==> src/rtl/async_fifo_rd_ctrl.sv <==
// Read-side controller of the asynchronous FIFO: read pointer, Gray pointer export,
// write-pointer synchroniser and registered empty / almost-empty / level / underflow.
module async_fifo_rd_ctrl #(
  parameter int ADDR_W      = 5,
  parameter int SYNC_STAGES = 2,
  parameter int AE_THRESH   = 4
) (
  input  logic              r_clk,
  input  logic              r_reset,
  input  logic              r_en,
  input  logic [ADDR_W:0]   w_ptr_gray,
  output logic [ADDR_W-1:0] r_addr,
  output logic [ADDR_W:0]   r_ptr_gray,
  output logic              empty,
  output logic              almost_empty,
  output logic [ADDR_W:0]   r_level,
  output logic              underflow
);

  localparam int PW = ADDR_W + 1;
  localparam logic [ADDR_W:0] AE_LIM = PW'(AE_THRESH);

  function automatic logic [ADDR_W:0] bin2gray(input logic [ADDR_W:0] b);
    return b ^ (b >> 1);
  endfunction

  function automatic logic [ADDR_W:0] gray2bin(input logic [ADDR_W:0] g);
    logic [ADDR_W:0] b;
    b[ADDR_W] = g[ADDR_W];
    for (int i = ADDR_W - 1; i >= 0; i--) b[i] = b[i+1] ^ g[i];
    return b;
  endfunction

  logic [ADDR_W:0] r_bin;
  logic [ADDR_W:0] r_sync [SYNC_STAGES];

  logic            w_rd_ok;
  logic [ADDR_W:0] w_bin_next;
  logic [ADDR_W:0] w_gray_next;
  logic [ADDR_W:0] w_wq;
  logic [ADDR_W:0] w_bin_s;
  logic [ADDR_W:0] w_level_next;

  assign w_rd_ok      = r_en & ~empty;
  assign w_bin_next   = r_bin + {{ADDR_W{1'b0}}, w_rd_ok};
  assign w_gray_next  = bin2gray(w_bin_next);
  assign w_wq         = r_sync[SYNC_STAGES-1];
  assign w_bin_s      = gray2bin(w_wq);
  // Status is judged against the post-read pointer so a read is reflected at once.
  assign w_level_next = w_bin_s - w_bin_next;

  always_ff @(posedge r_clk or posedge r_reset) begin
    if (r_reset) begin
      r_bin        <= '0;
      r_ptr_gray   <= '0;
      for (int i = 0; i < SYNC_STAGES; i++) r_sync[i] <= '0;
      empty        <= 1'b1;
      almost_empty <= 1'b1;
      r_level      <= '0;
      underflow    <= 1'b0;
    end else begin
      r_bin        <= w_bin_next;
      r_ptr_gray   <= w_gray_next;
      r_sync[0]    <= w_ptr_gray;
      for (int i = 1; i < SYNC_STAGES; i++) r_sync[i] <= r_sync[i-1];
      empty        <= (w_gray_next == w_wq);
      almost_empty <= (w_level_next <= AE_LIM);
      r_level      <= w_level_next;
      underflow    <= r_en & empty;
    end
  end

  assign r_addr = r_bin[ADDR_W-1:0];

endmodule

==> config.mk <==
export PLATFORM = asap7
export DESIGN_NAME = async_fifo_rd_ctrl
export DESIGN_NICKNAME = d
export VERILOG_FILES = /design/src/rtl/async_fifo_rd_ctrl.sv
export SDC_FILE = /design/constraint.sdc
export NUM_CORES = 1
export LEC_CHECK = 0
export BUFFER_PORTS_ARGS = -buffer_cell BUFx4_ASAP7_75t_R
export CELL_PAD_IN_SITES_DETAIL_PLACEMENT = 2
export CELL_PAD_IN_SITES_GLOBAL_PLACEMENT = 2
export CORE_MARGIN = 1
export CORE_UTILIZATION = 25
export CORNER = TC
export DETAILED_ROUTE_END_ITERATION = 10
export GPL_ROUTABILITY_DRIVEN = 0
export PLACE_DENSITY_LB_ADDON = 0.2
export SLEW_MARGIN = 20
export SYNTH_ARGS = -nofsm -noshare
export SYNTH_HDL_FRONTEND = slang
export SYNTH_SLANG_ARGS = --single-unit
export TNS_END_PERCENT = 10
==> constraint.sdc <==
# times in ps, capacitances in fF
create_clock -name r_clk -period 690 [get_ports r_clk]
set_input_delay 69 -clock r_clk [delete_from_list [all_inputs] [get_ports r_clk]]
set_output_delay 69 -clock r_clk [all_outputs]
set_load 10 [all_outputs]
# After elaboration in Yosys (flattened, before gate mapping)
# Index checks and enable logic that the tools add are counted.
# totals
regBits	33
input_bits	9
output_inout_bits	20
elab_cells	21
# op_classes
n_addsub	2
order_cmp	1
eq_ne	1
bitwise	9
# ops
operator	n
adder 6 x 1 -> 6 bit	1
== test 6 bit	1
less-or-equal comparator 6 x 3 -> 1 bit (second input constant)	1
subtractor 6 bit	1
XOR 6 x 5 -> 6 bit	1
XOR 1 bit	5
bitwise AND 1 bit	2
inverter 1 bit	1

# Longest topological paths before layout
# Gate-level depths: netlist of run 1.
# logic_depth
ltp_word	7
ltp_mapped	11
depth_no_buf	11

# Worst setup path before layout of run 1
# Ideal clock, no wire load.
# synth_timing
path_type	reg-to-reg
from	reg r_sync, in the netlist w_wq[5]
to	reg almost_empty
setup_ps	26.5
t_arrival_ps	415.4
t_required_ps	663.5
slack_ps	248.0
stages_incl_launch_ff	12
period_less_slack_ps	442.0
cell_sequence	DFFASRHQNx1 > XNOR2x2 > XNOR2x2 > XNOR2x2 > XNOR2x2 > AND2x2 > FAx1 > XNOR2x2 > XNOR2x2 > AO221x1 > NAND3x1 > AOI211x1
# synth_via
elab_chain_cells	7
# synth_lines
item	line	source
from (decl)	35	logic [ADDR_W:0] r_sync [SYNC_STAGES];
XOR 1 bit (5 in series)	30	for (int i = ADDR_W - 1; i >= 0; i--) b[i] = b[i+1] ^ g[i];
subtractor 6 bit *	50	assign w_level_next = w_bin_s - w_bin_next;
less-or-equal comparator 6 x 3 -> 1 bit *	67	almost_empty <= (w_level_next <= AE_LIM);
to (signal assigned)	67	
to (decl)	15	output logic almost_empty,
# Every way passes the cells marked *; elsewhere a longest branch is shown, timed or not.

# Final worst setup path of run 1
# Same ends and word-level chain as after synthesis.

==> impl_metrics.yaml, run 1 <==
outcome:
  status: "complete, no violations"
cts:
  cts_resized: 0
  cts_setup_buffers: 0
  cts_tree: "built"
  cts_sinks: 32
  clockBufferDepth: 2
  insertion_delay_ps: 51
  cts_hold_buf: 0
  clkSlewWorstSetupHoldPaths_ps: 31
  htree_num_levels: 2
  cts-buffers-inserted: 5
  cts-root-buf: "BUFx2"
sta:
  tightest_slew_ps: 98.0
  maxSlewViolCount: 0
  fin_crit_sh: 0.666
  rsz0062_at_grt: "false"
  fmax_mhz: 2170
  hold_violations: 0
  max_slew_margin: 0.694
  skew_ps: 5.00
  setup_viol: 0
  layout_setup_ws_ps: 230
  post-route-min-period_ps: 460
  setup_tns_ps: 0
setup_path:
  crit_type: "flip-flop to flip-flop"
  crit_path_cell_trace: "XNOR2x2 -> XNOR2x2 -> XNOR2x2 -> XNOR2x2 -> AND2x2 -> FAx1 -> XNOR2x2 -> XNOR2x2 -> AO221x1 -> NAND3x1 -> AOI211x1"
  slowest_delay_ps: 78
  cp_common_cell: "XNOR2x2"
  start_kind: "flip-flop"
  worstPathMaxFanout: 7
  cp_data_required_time_ps: 733
  critPathCaptureType: "flip-flop"
  arrival_ps: 502
  path_delay_family: "XOR/XNOR gates"
  cpMaxStageDelayCell: "DFFASRHQNx1"
  crit_buf_inv: 0
cells_and_area:
  seq_area_um2: 12.1
  area_growth_pct: 27.9
  num_antenna_cells: 0
  nets: 227
  multi_input_comb_area_um2: 10.9
  layout-drive-gt1-share: 0.401
  nFillCells: 530
power:
  pwr-share-comb: 0.677
  p_leak_uw: 0.0190
  ir_worst_vdd_v: 0.00227
  switchingPower_uw: 174
  p_sw_frac: 0.466
  p_int_uw: 199
  power_density_nw_per_um2: 11800
  seqPwrFrac: 0.235
  power.share.clock: 0.087
floorplan:
  floorplan.rows: 36
  start_util: 0.258
  dieHeight_um: 11.9
  core_area_um2: 96.1
  die_area_um2: 143
  fp.dieW_um: 11.9
  ioPinCount: 29
detailed_routing:
  vias: 1409
  drc: 0
  antenna_left: 0
  post_drt_wl_per_cell_um: 1.42
  dr.pass1.iters: 4
  wirelength_um: 409
  routed_via_density: 4.88
  drtIter0Drc: 11
synth:
  synth_area_um2: 24.7
  synth_area_per_cell_um2: 0.164
  ys.warnings.count: 1
  yosysMostFrequentCell: "DFFASRHQNx1"
  synth.distinct_cells: 35
  yosys.area.top_type: "DFFASRHQNx1"
  synthCells: 151
  ys_seq_area_frac: 0.490
  synth.area.top_cells: "DFFASRHQNx1, XNOR2x2, INVx1, NAND2x1, AND2x2"
  synth_top_area_frac: 0.490
  synthTopCellsByCount: "DFFASRHQNx1, INVx1, XNOR2x2"
  async_flop_share: 1.00
  synth_flop_cell: "DFFASRHQNx1"
  ys_ff_latch: 32
global_routing:
  grt_usage: 0.0388
  grt_overflow: 0
  grt_max_degree: 33
  grt_pass1_wl_um: 671
  grt_pass1_vias: 1412
place:
  place_ws_ps: 231
  dp_hpwl_um: 335
  port_buffers: 28
min_path:
  hold_path_class: "input pin to flip-flop"
flow_run:
  cap_violations: 0
sequential cells by signal (all words and copies together), names as in the netlist:
| signal | count |
|---|---|
| r_ptr_gray | 5 |
| almost_empty | 1 |
| r_level | 6 |
| r_sync | 6 |
| w_wq | 6 |
| empty | 1 |
| underflow | 1 |
| r_bin | 6 |
cells by family after synthesis:
logic type | count (synthesis) | share of synthesized area
AOI/OAI and AO/OA | 18 | 0.0966
other | 1 | 0.00177
buffers and inverters | 34 | 0.0684
xor gates and xnor gates | 28 | 0.182
and+or+nand+nor | 35 | 0.142
DFF | 32 | 0.490
adders and majority gates | 3 | 0.0189
final cells by class:
cell class,instances,area share
flip-flops and latches,32,0.383
repair buffers,29,0.0931
inverters,33,0.0488
clock buffers,7,0.0203
tie cells,32,0.0442
well taps,72,0.0664
multi-input cells,84,0.344
worst paths after layout:
check                      slack (ps)       endpoint  depth (start not counted)     startpoint
min in group asynchronous          57  r_ptr_gray[0]                          3        r_reset
hold / removal                     21     r_sync[11]                          1  w_ptr_gray[5]
setup reg to reg                  230   almost_empty                         11        w_wq[5]
setup / recovery                  230   almost_empty                         11        w_wq[5]
hold reg to reg                    45        w_wq[2]                          1      r_sync[8]
max in group asynchronous         576   almost_empty                          3        r_reset
per-layer routing:
metal	vias up	global-route usage	routed length [um]
M1	560	-	-
M2	789	0.0805	161
M3	43	0.0765	202
M4	17	0.0201	30
M5	0	0.0140	15
M6	0	0	0
M7	-	0	0
placed cells by master, fill, tap and decap left out:
master	instances
AO221x1	1
BUFx10	1
BUFx2	6
TIEHIx1	32
BUFx3	1
AO22x1	2
OR2x4	1
BUFx4	28
OA31x2	1
AND2x2	6
AOI22x1	1
OAI21x1	3
NOR2x1	4
NAND2x1	10
AND4x1	1
AOI211x1	1
INVx5	1
DFFASRHQNx1	32
XNOR2x1	1
INVx2	3
AO21x1	1
AND3x1	1
MAJx2	2
XOR2x2	3
XNOR2x2	24
OA21x2	3
AND5x2	1
OR3x1	4
AOI21x1	3
FAx1	1
NAND2x2	1
AO31x2	1
INVx1	29
OR2x2	2
NAND3x1	1
OR5x2	1
OA211x2	1
OR4x1	2
metrics by stage:
| step | utilization | total power, uW | hold slack, ps | instances | instance area, um^2 |
|---|---|---|---|---|---|
| floorplan | - | 301 | 46.6 | 182 | 26.1 |
| global placement | 0.323 | 344 | 46.7 | 282 | 31.0 |
| detailed placement | 0.323 | 345 | 47.5 | 282 | 31.0 |
| CTS | 0.329 | 378 | 18.9 | 289 | 31.6 |
| global route | 0.329 | 389 | 15.5 | 289 | 31.6 |
| finish | 0.329 | 373 | 20.9 | 289 | 31.6 |
power groups by stage:
| stage | sequential, uW | combinational (uW) | clock (uW) |
|---|---|---|---|
| 6_report | 87.7 | 253 | 32.6 |
| 5_1_grt | 89.2 | 264 | 35.6 |
| 4_1_cts | 88.0 | 256 | 34.0 |
| 3_5_place_dp | 89.5 | 256 | 0 |
| 3_3_place_gp | 89.6 | 255 | 0 |
| 2_1_floorplan | 86.4 | 215 | 0 |
(Power assumes the default switching activity.)
==> inputs of run 2 (changes only) <==
ABC_AREA = 1   (was not set)
clock period = 380 ps   (was 690 ps; I/O delays follow)
==> impl_metrics.yaml, run 2 <==
synth:
  yosys.area_share.simple: 0.198
  synth.distinct_cells: 24
  synth.area.top_cells: "DFFASRHQNx1, XOR2x2, INVx1, AOI21x1, NAND2x1"
  synth_compound_area_frac: 0.137
  ys_seq_area_frac: 0.449
  ys_ff_latch: 32
  ys.warnings.count: 1
  synthCells: 189
  synth_flop_cell: "DFFASRHQNx1"
  yosysMostFrequentCell: "INVx1"
  synthTopCellsByCount: "INVx1, DFFASRHQNx1, NAND2x1"
  synthAdderAreaFrac: 0.0130
  synth_top_area_frac: 0.449
  async_flop_share: 1.00
  synth_area_um2: 27.0
  synth_xor_area_frac: 0.102
  synth_area_per_cell_um2: 0.143
  synth_comb_area_leader: "simple AND/OR/NAND/NOR gates"
  yosys.area.top_type: "DFFASRHQNx1"
floorplan:
  ioPinCount: 29
  core_area_um2: 106
  floorplan.rows: 38
  die_area_um2: 153
  start_util: 0.255
  dieHeight_um: 12.4
  fp.dieW_um: 12.4
detailed_routing:
  dr.pass1.iters: 2
  vias: 1740
  drc: 0
  routed_via_density: 4.74
  antenna_left: 0
  post_drt_wl_per_cell_um: 1.37
  drtIter0Drc: 26
  wirelength_um: 504
cts:
  cts-buffers-inserted: 5
  clkSlewWorstSetupHoldPaths_ps: 33
  cts_sinks: 32
  insertion_delay_ps: 52
  cts_resized: 0
  htree_num_levels: 2
  cts-root-buf: "BUFx2"
  clockBufferDepth: 2
  cts_tree: "built"
setup_path:
  start_kind: "flip-flop"
  path_delay_family: "compound AO/OA/AOI/OAI gates"
  cp_common_cell: "AOI21x1"
  critPathCaptureType: "flip-flop"
  r2r-start: "w_wq[5]"
  cpMaxStageDelayCell: "DFFASRHQNx1"
  crit_type: "flip-flop to flip-flop"
  crit_path_cell_trace: "BUFx3 -> XNOR2x2 -> NOR2x1 -> OAI21x1 -> AOI21x1 -> OAI21x1 -> AOI21x1 -> FAx1 -> BUFx3 -> XNOR2x2 -> AOI21x1 -> NOR2x1 -> OAI21x1 -> AOI21x1"
  crit_path_start: "w_wq[5]"
  cp_data_required_time_ps: 414
  worstPathMaxFanout: 5
  arrival_ps: 430
  slowest_delay_ps: 81
  crit_buf_inv: 2
cells_and_area:
  nets: 300
  nFillCells: 632
  multi_input_comb_area_um2: 12.1
  area_growth_pct: 36.8
  num_antenna_cells: 0
  final_cell_mix: "INVx1, DFFASRHQNx1, TIEHIx1, BUFx4, BUFx3"
  layout_commonest_cell: "INVx1"
  seq_area_um2: 12.1
  layout-drive-gt1-share: 0.340
  fin_area_um2: 36.9
sta:
  rsz0062_at_grt: "true"
  maxSlewViolCount: 0
  tightest_slew_ps: 133
  layout_setup_ws_ps: -16.3
  fin_crit_sh: 1.04
  setup_viol: 2
  fmax_mhz: 2520
  post-route-min-period_ps: 396
  max_slew_margin: 0.584
  skew_ps: 4.77
  hold_violations: 0
place:
  dp_hpwl_um: 432
  port_buffers: 28
  place_ws_ps: -19.1
  postPlaceCellArea_um2: 35.3
global_routing:
  grt_max_degree: 21
  grt_overflow: 0
  grt_pass1_vias: 1786
  grt_usage: 0.0434
  grt_pass1_wl_um: 819
flow_run:
  cap_violations: 0
power:
  power_uw: 667
  ir_worst_vdd_v: 0.00475
  p_leak_uw: 0.0240
  power_density_nw_per_um2: 18000
outcome:
  status: "complete, but fails checks"
  violations: "negative setup slack"
min_path:
  hold_path_class: "input pin to flip-flop"
  min_from: "w_ptr_gray[2]"
run 2: cell count changes in the layout (fill, tap and decap cells not counted), moves of 9 or more:
cell,delta
NOR2x1,+9
OAI21x1,+12
INVx1,+20
NAND2x1,+10
BUFx3,+27
XOR2x2,+11
AOI21x1,+13
BUFx2,+10
XNOR2x2,-22
run 2: cells by family after synthesis:
family / count (synthesis)
buf+inv: 53
simple gates: 52
xor+xnor: 17
compound gates: 32
fa+ha+maj: 2
flops: 32
other cells: 1
run 2: stage by stage:
| stage | setup TNS, ps | util | std cells | hold WS, ps |
|---|---|---|---|---|
| floorplan | -23.7 | - | 220 | 27.6 |
| global placement | -21.6 | 0.334 | 347 | 47.0 |
| detailed placement | -26.2 | 0.334 | 347 | 47.9 |
| CTS | -33.3 | 0.345 | 362 | 1.69 |
| global route | -60.4 | 0.349 | 367 | 0.192 |
| finish | -22.8 | 0.349 | 367 | 6.77 |
run 2: report_power, final:
| group | switching, uW | internal, uW |
|---|---|---|
| clock | 35.5 | 28.0 |
| combinational | 269 | 181 |
| sequential | 17.2 | 136 |
| total | 321 | 345 |
run 2: routing by layer:
layer | track usage | up-vias | routed length [um]
M5 | 0.0144 | 0 | 22
M4 | 0.0171 | 23 | 28
M2 | 0.0863 | 942 | 189
M3 | 0.0935 | 48 | 263
M6 | 0 | 0 | 0
M7 | 0 | - | 0
M1 | - | 727 | -
run 2: worst reg2reg max path: cells and delay by family (launching register included):
kind            cells  stage delay, ps
xor+xnor            2              58
compound gates      7             113
buf+inv             2              58
simple gates        2              33
flops               1              81
fa+ha+maj           1              36
run 2: repair_timing:
action / 4_1_cts / 5_1_grt
hold buffers: 6 / 4
pin swaps: 2 / 3
hold endpoints to repair: 6 / 4
setup buffers: 1 / 1
endpoints found under the setup margin: 2 / 5
run 2: worst paths after layout:
kind | endpoint | slack, ps | cells after the start
max in group asynchronous | r_bin[4] | 284 | 3
worst max-delay path | almost_empty | -16 | 14
worst min-delay path | r_sync[8] | 7 | 2
min in group asynchronous | r_ptr_gray[4] | 16 | 2
worst min register to register | w_wq[0] | 45 | 1
worst max register to register | almost_empty | -16 | 14
run 2: final cells by class:
class,instances,share of cell area
Clock buffer,7,0.0174
Multi-Input combinational cell,103,0.329
Clock inverter,1,0.00197
Timing Repair Buffer,67,0.167
Sequential cell,32,0.328
Tie cell,32,0.0379
Inverter,49,0.0580
Tap cell,76,0.0600
==> inputs of run 3 (changes only) <==
PLACE_DENSITY_LB_ADDON = 0.1   (was 0.2)
SETUP_SLACK_MARGIN = 40.0   (was not set)
==> impl_metrics.yaml, run 3 (synthesis results as in run 2) <==
outcome:
  status: "complete, but fails checks"
  violations: "negative setup slack"
sta:
  hold_violations: 0
  post-route-min-period_ps: 394
  fmax_mhz: 2540
  max_slew_margin: 0.680
  fin_crit_sh: 1.04
  skew_ps: 5.78
  setup_viol: 1
  layout_setup_ws_ps: -13.7
  rsz0062_at_grt: "true"
  maxSlewViolCount: 0
  tightest_slew_ps: 102
cells_and_area:
  layout-drive-gt1-share: 0.358
  layout_commonest_cell: "INVx1"
  final_cell_mix: "INVx1, BUFx3, DFFASRHQNx1, TIEHIx1, BUFx4"
  layoutNonFillerInstCount: 372
  final_core_util: 0.354
  area_growth_pct: 38.8
  num_antenna_cells: 0
  nets: 305
cts:
  clockBufferDepth: 2
  cts-root-buf: "BUFx2"
  cts_tree: "built"
  insertion_delay_ps: 54
  htree_num_levels: 2
  cts_sinks: 32
  clkSlewWorstSetupHoldPaths_ps: 34
  cts-buffers-inserted: 5
power:
  p_leak_uw: 0.0247
  switchingPower_uw: 326
  power.share.clock: 0.095
  p_sw_frac: 0.481
  seqPwrFrac: 0.226
  pwr-share-comb: 0.680
  p_int_uw: 352
  ir_worst_vdd_v: 0.00522
  power_density_nw_per_um2: 18100
detailed_routing:
  drtIter0Drc: 24
  post_drt_wl_per_cell_um: 1.38
  routed_via_density: 4.80
  vias: 1787
  dr.pass1.iters: 3
  wirelength_um: 514
  drc: 0
  antenna_left: 0
setup_path:
  slowest_delay_ps: 82
  crit_path_cell_trace: "XOR2x2 -> NAND2x2 -> AOI21x1 -> OAI21x1 -> NAND3x1 -> AOI21x1 -> FAx1 -> BUFx3 -> XNOR2x2 -> AOI21x1 -> NOR2x1 -> OAI21x1 -> AOI21x1"
  crit_buf_inv: 1
  arrival_ps: 430
  r2r-start: "w_wq[5]"
  r2r_setup_slack_ps: -14
  cpMaxStageDelayCell: "DFFASRHQNx1"
  worstPathMaxFanout: 5
  reg2reg_depth: 13
  r2r_end: "almost_empty"
  cp_data_required_time_ps: 416
  cp_common_cell: "AOI21x1"
  critPathCaptureType: "flip-flop"
  start_kind: "flip-flop"
  crit_type: "flip-flop to flip-flop"
  path_delay_family: "compound AO/OA/AOI/OAI gates"
floorplan:
  dieHeight_um: 12.4
  core_area_um2: 106
  fp.dieW_um: 12.4
  die_area_um2: 153
  start_util: 0.255
  ioPinCount: 29
  floorplan.rows: 38
min_path:
  hold_path_end: "underflow"
  hold_depth: 2
  hold_path_class: "input pin to flip-flop"
  min_from: "r_en"
place:
  port_buffers: 28
  dp_cells: 347
  dp_hpwl_um: 418
global_routing:
  grt_max_degree: 33
  grt_usage: 0.0452
  grt_pass1_wl_um: 860
  grt_overflow: 0
  grt_pass1_vias: 1810
flow_run:
  cap_violations: 0
run 3: per-stage QoR:
stage	hold slack (ps)	setup TNS (ps)	setup WS (ps)	cell area, um^2	power [uW]
2_1_floorplan	27.6	-23.7	-23.7	28.3	507
3_3_place_gp	47.2	-13.8	-8.50	35.3	610
3_5_place_dp	47.4	-26.5	-18.1	35.3	611
4_1_cts	0.935	-24.6	-17.4	36.5	677
5_1_grt	0.460	-54.7	-30.5	37.5	709
6_report	5.77	-13.7	-13.7	37.5	677
run 3: cell type report:
cell class	instances	area (um^2)
fill	665	68.4
tap	76	2.22
clock inverter	1	0.0729
timing repair buffer	72	6.63
tie	32	1.40
clock buffer	7	0.642
sequential	32	12.1
multi-input combinational	103	12.2
inverter	49	2.16
run 3: what timing repair did:
| action | in CTS | in global routing |
|---|---|---|
| setup buffers | 0 | 8 |
| setup endpoints to repair | 6 | 6 |
| resized for setup | 1 | 2 |
| pin swaps | 9 | 15 |
| endpoints found under the hold margin | 6 | 3 |
| hold buffers | 6 | 3 |
run 3: worst register-to-register path: stages (launching register included):
cell         delay, ps
DFFASRHQNx1         82
XOR2x2              55
NAND2x2             15
AOI21x1             18
OAI21x1             18
NAND3x1             22
AOI21x1             23
FAx1                39
BUFx3               28
XNOR2x2             25
AOI21x1             11
NOR2x1              16
OAI21x1             14
AOI21x1             13
run 3: per-layer routing:
metal	GRT usage	vias up	part of all wire	routed length [um]
M1	-	736	-	-
M2	0.0913	988	0.39	200
M3	0.0927	40	0.51	261
M4	0.0197	23	0.058	30
M5	0.0180	0	0.041	21
M6	0	0	0	0
M7	0	-	0	0
run 3: power by group through the flow:
stage | clock [uW] | combinational [uW] | sequential (uW)
after floorplan | 0 | 353 | 154
after global placement | 0 | 454 | 156
after detailed placement | 0 | 455 | 157
after CTS | 66.8 | 457 | 153
after global routing | 69.3 | 484 | 155
final | 64.0 | 460 | 153
run 3: worst max path at each step:
stage	start	to	slack (ps)	cells past startpoint
3_5_place_dp	w_wq[4]	almost_empty	-18	13
6_report	w_wq[5]	almost_empty	-14	13
5_1_grt	w_wq[5]	almost_empty	-30	15
4_1_cts	w_wq[4]	almost_empty	-17	13
3_3_place_gp	w_wq[5]	almost_empty	-8	15
2_1_floorplan	w_wq[5]	almost_empty	-24	14
